**src/rtl/axi_rd_if.sv**
```systemverilog
// AXI3 read-address and read-data channel bundle.
// Signals:
//   AR channel: arid, araddr, arlen, arsize, arburst, arlock, arcache, arprot, arvalid, arready.
//   R channel:  rid, rdata, rresp, rlast, rvalid, rready.
// Modports: master (read master side), slave (interconnect/memory side).
interface axi_rd_if;
  logic [3:0]  arid;
  logic [31:0] araddr;
  logic [7:0]  arlen;
  logic [2:0]  arsize;
  logic [1:0]  arburst;
  logic [1:0]  arlock;
  logic [3:0]  arcache;
  logic [2:0]  arprot;
  logic        arvalid;
  logic        arready;
  logic [3:0]  rid;
  logic [31:0] rdata;
  logic [1:0]  rresp;
  logic        rlast;
  logic        rvalid;
  logic        rready;

  modport master (
    output arid, araddr, arlen, arsize, arburst, arlock, arcache, arprot, arvalid, rready,
    input  arready, rid, rdata, rresp, rlast, rvalid
  );

  modport slave (
    input  arid, araddr, arlen, arsize, arburst, arlock, arcache, arprot, arvalid, rready,
    output arready, rid, rdata, rresp, rlast, rvalid
  );
endinterface

```
**src/rtl/axi_rd.sv**
```systemverilog
// AXI3 read master for cache refills (full-line INCR burst) and uncached single-beat loads.
// One request at a time: latch it, wait for the write master to go idle, issue AR, collect
// R beats into a line buffer, then pulse rd_valid_o for one cycle.
// Ports:
//   clk_i, reset_i     clock and synchronous active-high reset
//   rd_req_i/rd_rdy_o  request handshake (accepted when both high)
//   burst_i, addr_i, size_i  request kind, byte address, single-beat size (log2 bytes)
//   rd_valid_o, rd_data_o    one-cycle completion pulse and assembled line
//   wr_idle_i          write master idle; AR is held back until it is high
//   read_unfinish_o    AR issued or R beats outstanding
//   rd_err_o           only with AXI_RD_RESP_CHECK_EN: sticky response/rlast error flag
//   axi_io             AXI AR/R channels (master modport)
// Optional feature macro: AXI_RD_RESP_CHECK_EN.
module axi_rd #(
  parameter int unsigned D_BYTES_PER_LINE = 16,
  parameter int unsigned D_WORDS_PER_LINE = D_BYTES_PER_LINE / 4,
  parameter int unsigned D_BANK_NUM_WIDTH = $clog2(D_WORDS_PER_LINE),
  parameter int unsigned D_LINE_WIDTH     = D_WORDS_PER_LINE * 32,
  parameter logic [3:0]  AXI_ID           = 4'd0
) (
  input  logic                    clk_i,
  input  logic                    reset_i,
  input  logic                    rd_req_i,
  output logic                    rd_rdy_o,
  input  logic                    burst_i,
  input  logic [31:0]             addr_i,
  input  logic [1:0]              size_i,
  output logic                    rd_valid_o,
  output logic [D_LINE_WIDTH-1:0] rd_data_o,
  input  logic                    wr_idle_i,
  output logic                    read_unfinish_o,
`ifdef AXI_RD_RESP_CHECK_EN
  output logic                    rd_err_o,
`endif
  axi_rd_if.master                axi_io
);

  localparam int unsigned OffW = $clog2(D_BYTES_PER_LINE);

  typedef enum logic [2:0] {StIdle, StWaitWr, StAr, StR, StDone} state_e;

  state_e                      state_q, state_d;
  logic [D_BANK_NUM_WIDTH-1:0] ptr_q;
  logic [31:0]                 addr_q;
  logic                        burst_q;
  logic [1:0]                  size_q;
  logic [D_LINE_WIDTH-1:0]     line_q;
  logic                        last_beat;
  logic                        accept;
  logic                        beat;

  assign accept    = (state_q == StIdle) && rd_req_i;
  assign beat      = (state_q == StR) && axi_io.rvalid;
  // Termination is by beat count against arlen, never by rlast.
  assign last_beat = burst_q ? (ptr_q == {D_BANK_NUM_WIDTH{1'b1}}) : (ptr_q == '0);

  always_comb begin
    state_d = state_q;
    unique case (state_q)
      StIdle:   if (rd_req_i)              state_d = StWaitWr;
      StWaitWr: if (wr_idle_i)             state_d = StAr;
      StAr:     if (axi_io.arready)        state_d = StR;
      StR:      if (beat && last_beat)     state_d = StDone;
      StDone:                              state_d = StIdle;
      default:                             state_d = StIdle;
    endcase
  end

  always_ff @(posedge clk_i) begin
    if (reset_i) begin
      state_q <= StIdle;
      ptr_q   <= '0;
      addr_q  <= '0;
      burst_q <= 1'b0;
      size_q  <= '0;
    end else begin
      state_q <= state_d;
      if (accept) begin
        addr_q  <= addr_i;
        burst_q <= burst_i;
        size_q  <= size_i;
        ptr_q   <= '0;
      end else if (beat) begin
        ptr_q <= ptr_q + 1'b1;
      end
    end
  end

  // Line buffer has no reset: contents are meaningless until the first completion.
  always_ff @(posedge clk_i) begin
    if (beat) begin
      line_q[{ptr_q, 5'd0} +: 32] <= axi_io.rdata;
    end
  end

`ifdef AXI_RD_RESP_CHECK_EN
  logic err_q;
  always_ff @(posedge clk_i) begin
    if (reset_i) begin
      err_q <= 1'b0;
    end else if (accept) begin
      err_q <= 1'b0;
    end else if (beat) begin
      err_q <= err_q | (axi_io.rresp != 2'b00) | (axi_io.rlast != last_beat);
    end
  end
  assign rd_err_o = err_q;
  logic unused_rid;
  assign unused_rid = ^axi_io.rid;
`else
  logic unused_r;
  assign unused_r = ^{axi_io.rid, axi_io.rresp, axi_io.rlast};
`endif

  assign rd_rdy_o        = (state_q == StIdle);
  assign rd_valid_o      = (state_q == StDone);
  assign rd_data_o       = line_q;
  // Deliberately excludes StWaitWr so the writer and reader can never wait on each other.
  assign read_unfinish_o = (state_q == StAr) || (state_q == StR);

  assign axi_io.arvalid = (state_q == StAr);
  assign axi_io.rready  = (state_q == StR);
  assign axi_io.araddr  = burst_q ? {addr_q[31:OffW], {OffW{1'b0}}} : addr_q;
  assign axi_io.arlen   = burst_q ? 8'(D_WORDS_PER_LINE - 1) : 8'd0;
  assign axi_io.arsize  = burst_q ? 3'd2 : {1'b0, size_q};
  assign axi_io.arburst = burst_q ? 2'b01 : 2'b00;
  assign axi_io.arid    = AXI_ID;
  assign axi_io.arlock  = 2'b00;
  assign axi_io.arcache = 4'b0000;
  assign axi_io.arprot  = 3'b000;

endmodule

```
**src/flat_wrapper.sv**
```systemverilog
// flat-port wrapper written by rule: the top's interface ports become plain ports
module axi_rd_flat 
#(
  parameter int unsigned D_BYTES_PER_LINE = 16,
  parameter int unsigned D_WORDS_PER_LINE = D_BYTES_PER_LINE / 4,
  parameter int unsigned D_BANK_NUM_WIDTH = $clog2(D_WORDS_PER_LINE),
  parameter int unsigned D_LINE_WIDTH     = D_WORDS_PER_LINE * 32,
  parameter logic [3:0]  AXI_ID           = 4'd0
)
  (clk_i, reset_i, rd_req_i, rd_rdy_o, burst_i, addr_i, size_i, rd_valid_o, rd_data_o, wr_idle_i, read_unfinish_o, axi_io_arid, axi_io_araddr, axi_io_arlen, axi_io_arsize, axi_io_arburst, axi_io_arlock, axi_io_arcache, axi_io_arprot, axi_io_arvalid, axi_io_rready, axi_io_arready, axi_io_rid, axi_io_rdata, axi_io_rresp, axi_io_rlast, axi_io_rvalid);
  axi_rd_if axi_io_i ();
  input  logic clk_i;
  input  logic reset_i;
  input  logic rd_req_i;
  output logic rd_rdy_o;
  input  logic burst_i;
  input  logic [31:0] addr_i;
  input  logic [1:0] size_i;
  output logic rd_valid_o;
  output logic [D_LINE_WIDTH-1:0] rd_data_o;
  input  logic wr_idle_i;
  output logic read_unfinish_o;
  output wire logic [$bits(axi_io_i.arid)-1:0] axi_io_arid;
  output wire logic [$bits(axi_io_i.araddr)-1:0] axi_io_araddr;
  output wire logic [$bits(axi_io_i.arlen)-1:0] axi_io_arlen;
  output wire logic [$bits(axi_io_i.arsize)-1:0] axi_io_arsize;
  output wire logic [$bits(axi_io_i.arburst)-1:0] axi_io_arburst;
  output wire logic [$bits(axi_io_i.arlock)-1:0] axi_io_arlock;
  output wire logic [$bits(axi_io_i.arcache)-1:0] axi_io_arcache;
  output wire logic [$bits(axi_io_i.arprot)-1:0] axi_io_arprot;
  output wire logic [$bits(axi_io_i.arvalid)-1:0] axi_io_arvalid;
  output wire logic [$bits(axi_io_i.rready)-1:0] axi_io_rready;
  input wire logic [$bits(axi_io_i.arready)-1:0] axi_io_arready;
  input wire logic [$bits(axi_io_i.rid)-1:0] axi_io_rid;
  input wire logic [$bits(axi_io_i.rdata)-1:0] axi_io_rdata;
  input wire logic [$bits(axi_io_i.rresp)-1:0] axi_io_rresp;
  input wire logic [$bits(axi_io_i.rlast)-1:0] axi_io_rlast;
  input wire logic [$bits(axi_io_i.rvalid)-1:0] axi_io_rvalid;
  assign axi_io_arid = axi_io_i.arid;
  assign axi_io_araddr = axi_io_i.araddr;
  assign axi_io_arlen = axi_io_i.arlen;
  assign axi_io_arsize = axi_io_i.arsize;
  assign axi_io_arburst = axi_io_i.arburst;
  assign axi_io_arlock = axi_io_i.arlock;
  assign axi_io_arcache = axi_io_i.arcache;
  assign axi_io_arprot = axi_io_i.arprot;
  assign axi_io_arvalid = axi_io_i.arvalid;
  assign axi_io_rready = axi_io_i.rready;
  assign axi_io_i.arready = axi_io_arready;
  assign axi_io_i.rid = axi_io_rid;
  assign axi_io_i.rdata = axi_io_rdata;
  assign axi_io_i.rresp = axi_io_rresp;
  assign axi_io_i.rlast = axi_io_rlast;
  assign axi_io_i.rvalid = axi_io_rvalid;
  axi_rd #(.D_BYTES_PER_LINE(D_BYTES_PER_LINE), .D_WORDS_PER_LINE(D_WORDS_PER_LINE), .D_BANK_NUM_WIDTH(D_BANK_NUM_WIDTH), .D_LINE_WIDTH(D_LINE_WIDTH), .AXI_ID(AXI_ID)) u_core (.clk_i(clk_i), .reset_i(reset_i), .rd_req_i(rd_req_i), .rd_rdy_o(rd_rdy_o), .burst_i(burst_i), .addr_i(addr_i), .size_i(size_i), .rd_valid_o(rd_valid_o), .rd_data_o(rd_data_o), .wr_idle_i(wr_idle_i), .read_unfinish_o(read_unfinish_o), .axi_io(axi_io_i));
endmodule
```
**config.mk**
```make
export PLATFORM = ihp-sg13g2
export DESIGN_NAME = axi_rd_flat
export DESIGN_NICKNAME = d
export VERILOG_FILES = /design/src/rtl/axi_rd_if.sv /design/src/rtl/axi_rd.sv /design/src/flat_wrapper.sv
export SDC_FILE = /design/constraint.sdc
export NUM_CORES = 1
export LEC_CHECK = 0
export BUFFER_PORTS_ARGS = -buffer_cell sg13g2_buf_2
export CELL_PAD_IN_SITES_DETAIL_PLACEMENT = 1
export CELL_PAD_IN_SITES_GLOBAL_PLACEMENT = 1
export CORE_UTILIZATION = 30
export DETAILED_ROUTE_END_ITERATION = 8
export PLACE_DENSITY = 0.58
export SLEW_MARGIN = 10
export SYNTH_ARGS = -nofsm -noshare
export SYNTH_HDL_FRONTEND = slang
export SYNTH_SLANG_ARGS = --single-unit
```
**constraint.sdc**
```tcl
create_clock -name clk_i -period 1.38 [get_ports clk_i]
set_clock_uncertainty 0.1 [all_clocks]
set_input_delay 0.276 -clock clk_i [delete_from_list [all_inputs] [get_ports clk_i]]
set_output_delay 0.276 -clock clk_i [all_outputs]
set_load 0.01 [all_outputs]
```
=== After elaboration in Yosys (flattened, before gate mapping) ===
Cells that the tools add are included.

* Register bits: 168
* Input port bits: 80
* Word-level logic and storage cells: 38

* Add/subtract/negate cells: 2
* Eq/ne operators: 9
* Shift-type cells: 2
* Mux-type cells: 11
* Reduce and logical (&&, ||, !) cells: 8

{| class="wikitable"
|+ Operator list
! cell !! number
|-
| 128-bit bitwise mux || 1
|-
| 32-bit by 9-bit variable shift with 128-bit output, first input constant || 1
|-
| 32-bit by 9-bit indexed part select with 128-bit output || 1
|-
| 3-bit 2-to-1 mux || 4
|-
| 3-bit one-hot mux with 4 select lines || 1
|-
| 7-bit negator with 9-bit output || 1
|-
| 3-bit by 2-bit equality test with 1-bit output, second input constant || 2
|-
| 2-bit 2-to-1 mux || 2
|-
| 4-bit 2-to-1 mux || 1
|-
| 2-bit by 1-bit inequality test with 1-bit output, second input constant || 2
|-
| 2-bit inequality test, second input constant || 2
|-
| 4-bit AND reduction || 1
|-
| 3-bit by 1-bit equality test with 1-bit output, second input constant || 1
|-
| 3-bit equality test, second input constant || 1
|-
| 1-bit logical AND || 3
|-
| 3-bit zero test || 1
|-
| 2-bit by 1-bit adder with 2-bit output, second input constant || 1
|-
| 2-bit equality test, second input constant || 1
|-
| 2-bit zero test || 1
|-
| 1-bit 2-to-1 mux || 2
|-
| 2-bit OR reduction || 1
|-
| 1-bit logical OR || 1
|}

=== Depth between registers and ports, before layout ===
Gate-level depths: netlist of the first run.

* Depth after elaboration: 5
* Mapped depth: 7
* Mapped depth without buffers: 4

=== Worst setup path after synthesis of the first run ===
OpenSTA, ideal clock, no wires.

* Path kind: input -> register
* Start point: input port axi_io_rvalid
* End point: register u_core.line_q[100], in the netlist u_core.rd_data_o[100]
* Setup time: 122 ps
* Arrival: 991 ps
* Setup slack: 167 ps
* Stages on the path: 5
* Path buffers: 2
* Path through: nand3b_1 > buf_4 > nor3_2 > buf_8 > mux2_1

* Cells in the longest elaborated chain, start to end: 1

{| class="wikitable"
|+ Ends and longest elaborated chain
! what !! RTL line !! source
|-
| from (decl) || flat_wrapper.sv:38 || <nowiki>input wire logic [$bits(axi_io_i.rvalid)-1:0] axi_io_rvalid;</nowiki>
|-
| 1-bit logical AND || axi_rd.sv:53 || <nowiki>assign beat = (state_q == StR) && axi_io.rvalid;</nowiki>
|-
| to (signal, indexed assignment) || axi_rd.sv:92 || <nowiki>line_q[{ptr_q, 5'd0} +: 32] <= axi_io.rdata;</nowiki>
|-
| to (decl) || axi_rd.sv:47 || <nowiki>logic [D_LINE_WIDTH-1:0] line_q;</nowiki>
|}

Every way passes these cells.
A chain may end at the register's enable or synchronous reset.

=== Worst setup path in the final report of the first run ===
* Start point: register u_core.state_q[1]
* End point: output port axi_io_rready

* Cells in the longest elaborated chain, start to end: 1

{| class="wikitable"
|+ Ends and longest elaborated chain
! what !! RTL line !! source
|-
| from (decl) || axi_rd.sv:42 || <nowiki>state_e state_q, state_d;</nowiki>
|-
| from (signal assigned) || axi_rd.sv:71 || <nowiki>state_q <= StIdle;</nowiki>
|-
| from (signal assigned) || axi_rd.sv:77 || <nowiki>state_q <= state_d;</nowiki>
|-
| 3-bit by 2-bit equality test with 1-bit output || axi_rd.sv:122 || <nowiki>assign axi_io.rready = (state_q == StR);</nowiki>
|-
| to (decl) || flat_wrapper.sv:32 || <nowiki>output wire logic [$bits(axi_io_i.rready)-1:0] axi_io_rready;</nowiki>
|}

Every way passes these cells.

==> impl_results.md, run 1 <==
* Vias per cell at 4.89
* Slew headroom at 0.922
* DP Worst Slack at -0.00701 ns
* Yosys warns at 1
* Post-synthesis register bit count at between 150 and 200
* Clk slew on worst S/H paths at around 0.030 ns
* Crit-path cells: buf_8 > nor2b_2 > and2_1 > buf_2
* Max-cap violations at 0
* Post-route insts no fill at about 1100
* Placed Cells at approximately 940
* Hpwl dp at about 24000 um
* TNS Setup at 0 ns
* Share of post-route cells with drive strength above 1 at 0.316
* WP data required at 1.00 ns
* Antenna Nets Post-Route at 0
* Synthesized instance count at around 540
* Metal3 Routed Length at approximately 15000 um
* Chip height at 242 um
* Metal2 Wirelength at ~16000 um
* Floorplan row count at 54
* Synth unique cells at 26
* Die ar. at 0.0586 mm2
* Hold Crit Class: in -> reg
* Max-fanout violation count at 1
* Fin nets at 1130
* Max clock buf depth at 3
* Root buffer selected by CTS: buf_8
* Grt ovf at 0
* Final Hold Fails at 0
* Max Fclk at about 750 MHz
* Initial antenna violation count at 0
* Layout area overhead at 46.4%
* Critical path endpoint category: output pin
* Largest cells by area after synthesis: dfrbpq_1 (64%), mux2_1 (18%), buf_1 (3.8%), o21ai_1 (2.8%), a21oi_1 (2.6%)
* Synth Flop Type: dfrbpq_1
* Post-layout util at 0.447
* Top Ports at around 270
* Clock sink count at 168
* Worst-Skew Late Latency at around 0.36 ns
* Crit-path slowest cell: dfrbpq_2
* Worst-Margin Slew at approximately 0.2 ns
* IO Port Bufs at between 200 and 250
* Routability-driven placement congestion ratio at ~0.55
* DR pass1 iterations at 4
* Syn avg cell area at around 24 um2
* Setup Viol. Count Final at 0
* Antenna Cells at 0
* First-pass GRT wire length at around 46000 um
* DR WL/cell at 29.6 um
* CTS tree: built
* GRT Overall Usage at 0.0707
* Vias in the first global route at 5981
* Vias at ~5200
* Final min period at between 1 and 1.5 ns
* Seq/Total Area, Yosys at 0.640
* Failing checks: max-fanout violations
* Arrival @ worst endpoint at about 0.96 ns
* Routed wl Metal4 at roughly 70 um
* Number of fillers in the final layout at 2743
* Largest net degree at the start of global routing at 17
* Final slew viol count at 0
* Slack of the critical path at 0.0416 ns
* Tapcell count at 0
* Drc violations at 0
* Crit-path max cell delay at between 0.2 and 0.25 ns
* Worst Path Max Fanout at 6
* CTS Buf Count at between 40 and 50
* Yosys top cell area share at 0.640
* RSZ-0062 raised after global routing: true
* Critical Path Start Type: flip-flop
* Period Utilization, post-route at 0.970
* WS Path Type: reg -> out
* H-tree Lvls at 5
* Post-synth top area cell: dfrbpq_1
* Final WL at between 30000 and 40000 um
* Die width at 242 um
* Power Density at a little over 700 mW/mm2
* Synthesized cell area at about 0.013 mm2
* Core Region at between 0.04 and 0.05 mm2
* VDD IR max at 0.00760 V
* First DRT Iteration DRCs at 170
* Status: complete, but fails checks
* Starting Density at 0.305
* Leak at around 1.5 uW
## what timing repair did
item,4_1_cts,5_1_grt
gates resized for setup,6,5
setup buffers,1,6
pin swaps,1,1
hold endpoints to repair,78,0
endpoints found under the setup margin,5,6
hold buffers,51,0
## state kept, by name (all words and copies together), names as in the netlist
signal and count:
u_core.rd_data_o 128, u_core.addr_q 32, u_core.state_q 3, u_core.ptr_q 2, u_core.size_q 2, u_core.burst_q 1
## routing by layer
layer	track usage	part of all wire	up-vias
Metal4	0	0.0023	0
Metal5	0	0	-
Metal3	0.124	0.49	20
Metal2	0.163	0.51	2326
Metal1	-	-	2820
## synth_stat cells, types with 4 or more instances
library cell and n:
a21oi_1 37, buf_1 67, buf_2 5, buf_8 13
dfrbpq_1 168, inv_1 4, mux2_1 128, nand3_1 36
nor2b_1 8, nor3_2 4, o21ai_1 39
## area by class of cell
type | count | area [um2] | area share
clock buffer | 49 | 1500 | 0.0798
clock inverter | 8 | 43.5 | 0.00231
inverter | 5 | 29.0 | 0.00154
multi-input combinational | 275 | 3740 | 0.198
sequential | 168 | 8240 | 0.437
tie | 189 | 1370 | 0.0728
timing repair buffer | 362 | 3920 | 0.208
## power by group
part | internal [uW] | switching [uW]
combinational | 584 | 550
clock | 3450 | 1640
sequential | 7120 | 131
total | 11200 | 2320
## metrics by stage
stage | instance area (um2) | total power, uW | hold WS (ns)
after floorplan | 14200 | 7790 | 0.183
after global placement | 16400 | 8330 | 0.194
after detailed placement | 16400 | 8340 | 0.199
after CTS | 18800 | 13600 | 0.000599
after global routing | 18800 | 14000 | 0.000275
final | 18800 | 13500 | 0.0156
## worst max-delay path: cells and delay by family, from the launching register on
family | cells | cell delay, ns
buffers and inverters | 2 | 0.17
AND/OR/NAND/NOR | 2 | 0.21
flip-flops | 1 | 0.21
## path summary, 6_finish.rpt
| path | slack, ns | to | depth (start not counted) | start |
|---|---|---|---|---|
| setup / recovery | 0.04 | axi_io_rready | 4 | u_core.state_q[1]$_SDFFE_PP0P_ |
| hold / removal | 0.02 | u_core.ptr_q[0]$_SDFFE_PP0P_ | 2 | rd_req_i |
| setup reg to reg | 0.14 | u_core.rd_data_o[96]$_DFFE_PP_ | 6 | u_core.state_q[2]$_SDFFE_PP0P_ |
| hold reg to reg | 0.21 | u_core.addr_q[2]$_SDFFE_PP0P_ | 2 | u_core.addr_q[2]$_SDFFE_PP0P_ |
## cell usage in the layout, fill, tap and decap left out, types with 2 or more instances in the layout
master,instances
a21oi_1,37
a221oi_1,3
and2_1,3
buf_1,37
buf_16,16
buf_2,250
buf_4,2
buf_8,55
dfrbpq_1,165
dfrbpq_2,3
dlygate4sd3_1,51
inv_1,12
mux2_1,128
nand2_1,2
nand2b_1,2
nand3_1,36
nor2b_1,6
nor2b_2,2
nor3_1,2
nor3_2,5
o21ai_1,39
or2_1,3
or3_1,3
tiehi,168
tielo,21
## cells by family (layout without fill, tap and decap cells)
kind of cell	Yosys count	in the layout	share of synthesized area
other	2	189	0.00113
and+or+nand+nor	67	67	0.0509
DFF	168	168	0.640
buffers and inverters	92	424	0.0697
AOI/OAI and AO/OA	80	80	0.0580
muxes	128	128	0.181
Note: power is estimated with default switching activity, not from simulation.
==> run 2, diff against run 1 <==
--- a/config.mk
+++ b/config.mk
@@ -5,10 +5,11 @@
 export SDC_FILE = /design/constraint.sdc
 export NUM_CORES = 1
 export LEC_CHECK = 0
-export BUFFER_PORTS_ARGS = -buffer_cell sg13g2_buf_2
+export BUFFER_PORTS_ARGS = -buffer_cell sg13g2_buf_4
 export CELL_PAD_IN_SITES_DETAIL_PLACEMENT = 1
 export CELL_PAD_IN_SITES_GLOBAL_PLACEMENT = 1
 export CORE_UTILIZATION = 30
+export CTS_BUF_LIST = sg13g2_buf_4
 export DETAILED_ROUTE_END_ITERATION = 8
 export PLACE_DENSITY = 0.58
 export SLEW_MARGIN = 10
==> run 2 against run 1 <==
  * The flow still finishes with violations (max-fanout violations)
  * Critical path depth did not move
  * Sequential power is essentially flat
  * Hold slack improved by 0.052 ns
  * Register-to-register slack worse by 0.04 ns
  * Clock power shrank 50%
  * Final area increased by 4.2%
  * Via count increased by 3.7%
  * Sequential share of layout area fell by 1.7 points
  * Routed wire length rose by 7.0%
  * Non-clock buffer count grew 19
  * Utilization grew 1.9 points
  * Setup slack lost 0.0085 ns
==> impl_results.md, run 2 (synthesis gave the netlist of run 1 again) <==
* Status: complete, but fails checks
* Failing checks: max-fanout violations
* DR pass1 iterations at 4
* Reg area at around 0.0082 mm2
* Chip height at ~240 um
* Critical Path Start Type: flip-flop
* CTS tree: built
* CTS Buf Count at 49
* Worst-Margin Slew at ~0.19 ns
* Routed wl Metal4 at between 80 and 90 um
* GRT Overall Usage at 0.0752
* Share of post-route cells with drive strength above 1 at 0.313
* Clk slew on worst S/H paths at around 0.040 ns
* Worst-Skew Late Latency at 0.39 ns
* Final min period at about 1.3 ns
* Commonest non-fill, non-tap cell in the layout: buf_4
* Floorplan row count at 54
* Top Ports at around 270
* Antenna Cells at 0
* Starting Density at 0.305
* Max reg flops at between 100 and 150
* Tapcell count at 0
* Routability-driven placement congestion ratio at around 0.55
* Most frequent cells in the layout: buf_4 (296), tiehi (168), dfrbpq_1 (164)
* Metal3 Routed Length at roughly 16000 um
* Period Utilization, post-route at 0.976
* H-tree Lvls at 5
* Placed cell area at around 0.018 mm2
* First-pass GRT wire length at around 50000 um
* Hold Crit Class: in -> reg
* Number of fillers in the final layout at approximately 2700
* Hold_ws at 0.0679 ns
* Placed Cells at ~940
* Slew headroom at 0.925
* Die ar. at between 0.05 and 0.06 mm2
* Clock sink count at approximately 170
* Metal2 Wirelength at roughly 18000 um
* Power Density at 572 mW/mm2
* Design area at approximately 0.020 mm2
* Grt ovf at 0
* Max-cap violations at 0
* Hpwl dp at ~26000 um
* DR WL/cell at 31.1 um
* Vias per cell at 4.98
* Arrival @ worst endpoint at 0.97 ns
* IO Port Bufs at around 240
* Final Hold Fails at 0
* Layout area overhead at 52.5%
* Max-fanout violation count at 1
* Worst Path Max Fanout at 3
* Power Total at roughly 11000 uW
* Final slew viol count at 0
* Antenna Nets Post-Route at 0
* TNS Setup at 0 ns
* Root buffer selected by CTS: buf_4
* Post-route insts no fill at about 1100
* Fin nets at approximately 1100
* Max Fclk at ~740 MHz
* Largest net degree at the start of global routing at 17
* RSZ-0062 raised after global routing: true
* Final WL at approximately 33000 um
* WP data required at 1.00 ns
* Critical path endpoint category: output pin
* VDD IR max at between 0.008 and 0.009 V
* Initial antenna violation count at 0
* Setup Viol. Count Final at 0
* Core Region at 0.0421 mm2
* First DRT Iteration DRCs at about 180
* Vias in the first global route at slightly above 6000
* WS Path Type: reg -> out
* Die width at roughly 240 um
* Max clock buf depth at 3
* Leak at around 1.5 uW
* Multi-input gate area at ~0.0038 mm2
* Drc violations at 0
* Vias at 5357
-- run 2: final cells by class --
class / instances / share of cell area
multi-input cells: 275 / 0.191
flip-flops and latches: 168 / 0.420
inverters: 5 / 0.00194
clock inverters: 8 / 0.00222
tie cells: 189 / 0.0699
clock buffers: 49 / 0.0362
repair buffers: 381 / 0.279
-- run 2: critical path, stage by stage (launching register included) --
cell      delay, ns
dfrbpq_2       0.21
buf_8          0.08
nor2b_2        0.11
and2_1         0.10
buf_4          0.10
-- run 2: timing repair --
action,in CTS,in global routing
hold buffers,70,0
pin swaps,3,1
setup buffers,4,6
endpoints found under the setup margin,10,29
hold endpoints to repair,165,0
resized for setup,12,14
-- run 2: per-layer routing --
metal / vias to the layer above / share of wire / GRT usage
Metal3: 17 / 0.47 / 0.124
Metal4: 0 / 0.0026 / 0
Metal1: 2858 / - / -
Metal2: 2482 / 0.53 / 0.183
Metal5: - / 0 / 0
-- run 2: metrics by stage --
stage               setup WS (ns)  utilization
finish                     0.0331        0.466
CTS                       -0.0190        0.463
detailed placement        -0.0197        0.416
global route              -0.0624        0.466
global placement         -0.00932        0.416
floorplan                   0.167            -
-- run 2: worst paths after layout --
| check | startpoint | to | slack, ns | cells after the start |
|---|---|---|---|---|
| worst max-delay path | u_core.state_q[1]$_SDFFE_PP0P_ | axi_io_arvalid | 0.03 | 4 |
| worst min-delay path | axi_io_arready | u_core.state_q[0]$_SDFFE_PP0P_ | 0.07 | 4 |
| worst max register to register | u_core.state_q[1]$_SDFFE_PP0P_ | u_core.rd_data_o[58]$_DFFE_PP_ | 0.10 | 7 |
| worst min register to register | u_core.addr_q[7]$_SDFFE_PP0P_ | u_core.addr_q[7]$_SDFFE_PP0P_ | 0.22 | 2 |
-- run 2: power breakdown --
| group | total [uW] | switching, uW | internal, uW |
|---|---|---|---|
| clock network | 2570 | 1250 | 1320 |
| logic | 1400 | 592 | 805 |
| registers | 7260 | 164 | 7100 |
==> run 3, diff against run 2 <==
--- a/config.mk
+++ b/config.mk
@@ -11,8 +11,7 @@
 export CORE_UTILIZATION = 30
 export CTS_BUF_LIST = sg13g2_buf_4
 export DETAILED_ROUTE_END_ITERATION = 8
-export PLACE_DENSITY = 0.58
-export SLEW_MARGIN = 10
+export PLACE_DENSITY_LB_ADDON = 0.1
 export SYNTH_ARGS = -nofsm -noshare
 export SYNTH_HDL_FRONTEND = slang
 export SYNTH_SLANG_ARGS = --single-unit
==> run 3 against run 2 <==
  * The flow still finishes with violations (max-fanout violations)
  * Via count down 0.65%
  * Clock power about the same
  * Routed wire length down 3.1%
  * Cell count up 0.84%
  * Setup slack worse by 0.0035 ns
  * Count of clock-buffer cells in the layout unchanged
  * Die area unchanged
  * Flip-flop and latch count unchanged
  * Total power down 0.42%
  * Critical path type unchanged
  * Highest routed layer unchanged
==> impl_results.md, run 3 (synthesis gave the netlist of run 1 again) <==
* Top Ports at ~270
* Layout area overhead at 53.0%
* H-tree Lvls at 5
* Crit-path slowest cell: dfrbpq_2
* Tapcell count at 0
* First DRT Iteration DRCs at around 180
* Max clock buf depth at 3
* Clk slew on worst S/H paths at 0.04 ns
* Final WL at 32400 um
* Hold_ws at about 0.056 ns
* Antenna Cells at 0
* Final slew viol count at 0
* Status: complete, but fails checks
* Arrival @ worst endpoint at slightly below 1 ns
* Final min period at about 1.4 ns
* Crit path buffers/inverters at 2
* Power Density at about 570 mW/mm2
* Power Total at around 11000 uW
* RSZ-0062 raised after global routing: true
* Largest net degree at the start of global routing at 17
* Max-cap violations at 0
* WS Path Type: reg -> out
* Clock sink count at around 170
* Core Region at approximately 0.042 mm2
* Vias in the first global route at 6109
* Final Hold Fails at 0
* Antenna Nets Post-Route at 0
* Share of post-route cells with drive strength above 1 at 0.306
* First-pass GRT wire length at roughly 48000 um
* Slack of the critical path at 0.0296 ns
* WP data required at 1.00 ns
* Crit-path cells: buf_8 > nor2b_2 > and2_1 > buf_4
* DR WL/cell at 29.8 um
* Worst-Skew Late Latency at about 0.4 ns
* Vias per cell at roughly 4.9
* Crit-path max cell delay at about 0.21 ns
* Root buffer selected by CTS: buf_4
* CTS tree: built
* DR pass1 iterations at 4
* Setup Viol. Count Final at 0
* Drc violations at 0
* Max-fanout violation count at 1
* Hpwl dp at ~25000 um
* Commonest non-fill, non-tap cell in the layout: buf_4
* CTS Buf Count at 49
* Leak at ~1.5 uW
* Failing checks: max-fanout violations
* Starting Density at 0.305
* DP Worst Slack at -0.0253 ns
* GRT Overall Usage at 0.0732
* Slew headroom at 0.928
* Vias at roughly 5300
* Fin nets at 1158
* Max reg flops at about 130
* Chip height at 242 um
* Period Utilization, post-route at 0.979
* IO Port Bufs at between 200 and 250
* Family with the most delay on the worst path: simple AND/OR/NAND/NOR gates
* Critical path endpoint category: output pin
* Die width at 242 um
* Initial antenna violation count at 0
* Routability-driven placement congestion ratio at ~0.6
* Grt ovf at 0
* Floorplan row count at 54
* VDD IR max at between 0.01 and 0.015 V
* Max Fclk at approximately 740 MHz
* Die ar. at around 0.059 mm2
* Worst-Margin Slew at 0.181 ns
* Critical Path Start Type: flip-flop
* Hold Crit Class: in -> reg
* Worst Path Max Fanout at 6
* Most frequent cells in the layout: buf_4 (296), tiehi (168), dfrbpq_1 (165)
run 3: changes by cell type in the layout (fill, tap and decap cells not counted), sizes merged:
cell  delta
buf      +9
run 3: cell type report:
class                      instances  area, um2
clock buffer                      49        711
clock inverter                     8       43.5
fill                            2678      22500
inverter                           5       34.5
multi-input combinational        275       3730
sequential                       168       8240
tie                              189       1370
timing repair buffer             390       5550
run 3: timing repair:
item | in CTS | in global routing
setup endpoints to repair | 10 | 64
hold buffers | 70 | 0
pin swaps | 1 | 4
resized for setup | 13 | 4
hold endpoints to repair | 165 | 0
setup buffers | 5 | 9
run 3: layer usage:
| layer | wire (um) | GRT usage |
|---|---|---|
| Metal5 | 0 | 0 |
| Metal3 | 14700 | 0.119 |
| Metal2 | 17500 | 0.179 |
| Metal4 | 217 | 0 |
run 3: worst paths after layout:
kind | start | to | slack [ns] | cells after the start
worst min-delay path | axi_io_arready | u_core.state_q[0]$_SDFFE_PP0P_ | 0.06 | 4
worst max-delay path | u_core.state_q[1]$_SDFFE_PP0P_ | axi_io_rready | 0.03 | 4
worst max register to register | u_core.state_q[1]$_SDFFE_PP0P_ | u_core.rd_data_o[2]$_DFFE_PP_ | 0.07 | 7
worst min register to register | u_core.addr_q[9]$_SDFFE_PP0P_ | u_core.addr_q[9]$_SDFFE_PP0P_ | 0.22 | 2
run 3: tightest hold or removal path: cells and delay by family:
| family | cells | cell delay, ns |
|---|---|---|
| compound gates | 2 | 0.11 |
| buf+inv | 1 | 0.06 |
| simple gates | 1 | 0.08 |
run 3: report_power, final:
group,internal (uW),switching (uW)
registers,7100,155
logic,814,575
clock network,1320,1220
run 3: stage by stage:
stage / util / setup TNS, ns / cells / area, um2
floorplan: - / 0 / 724 / 14200
global placement: 0.418 / 0 / 945 / 17600
detailed placement: 0.418 / -0.223 / 945 / 17600
CTS: 0.465 / -0.0342 / 1077 / 19600
global route: 0.467 / -0.295 / 1084 / 19700
finish: 0.467 / 0 / 1084 / 19700
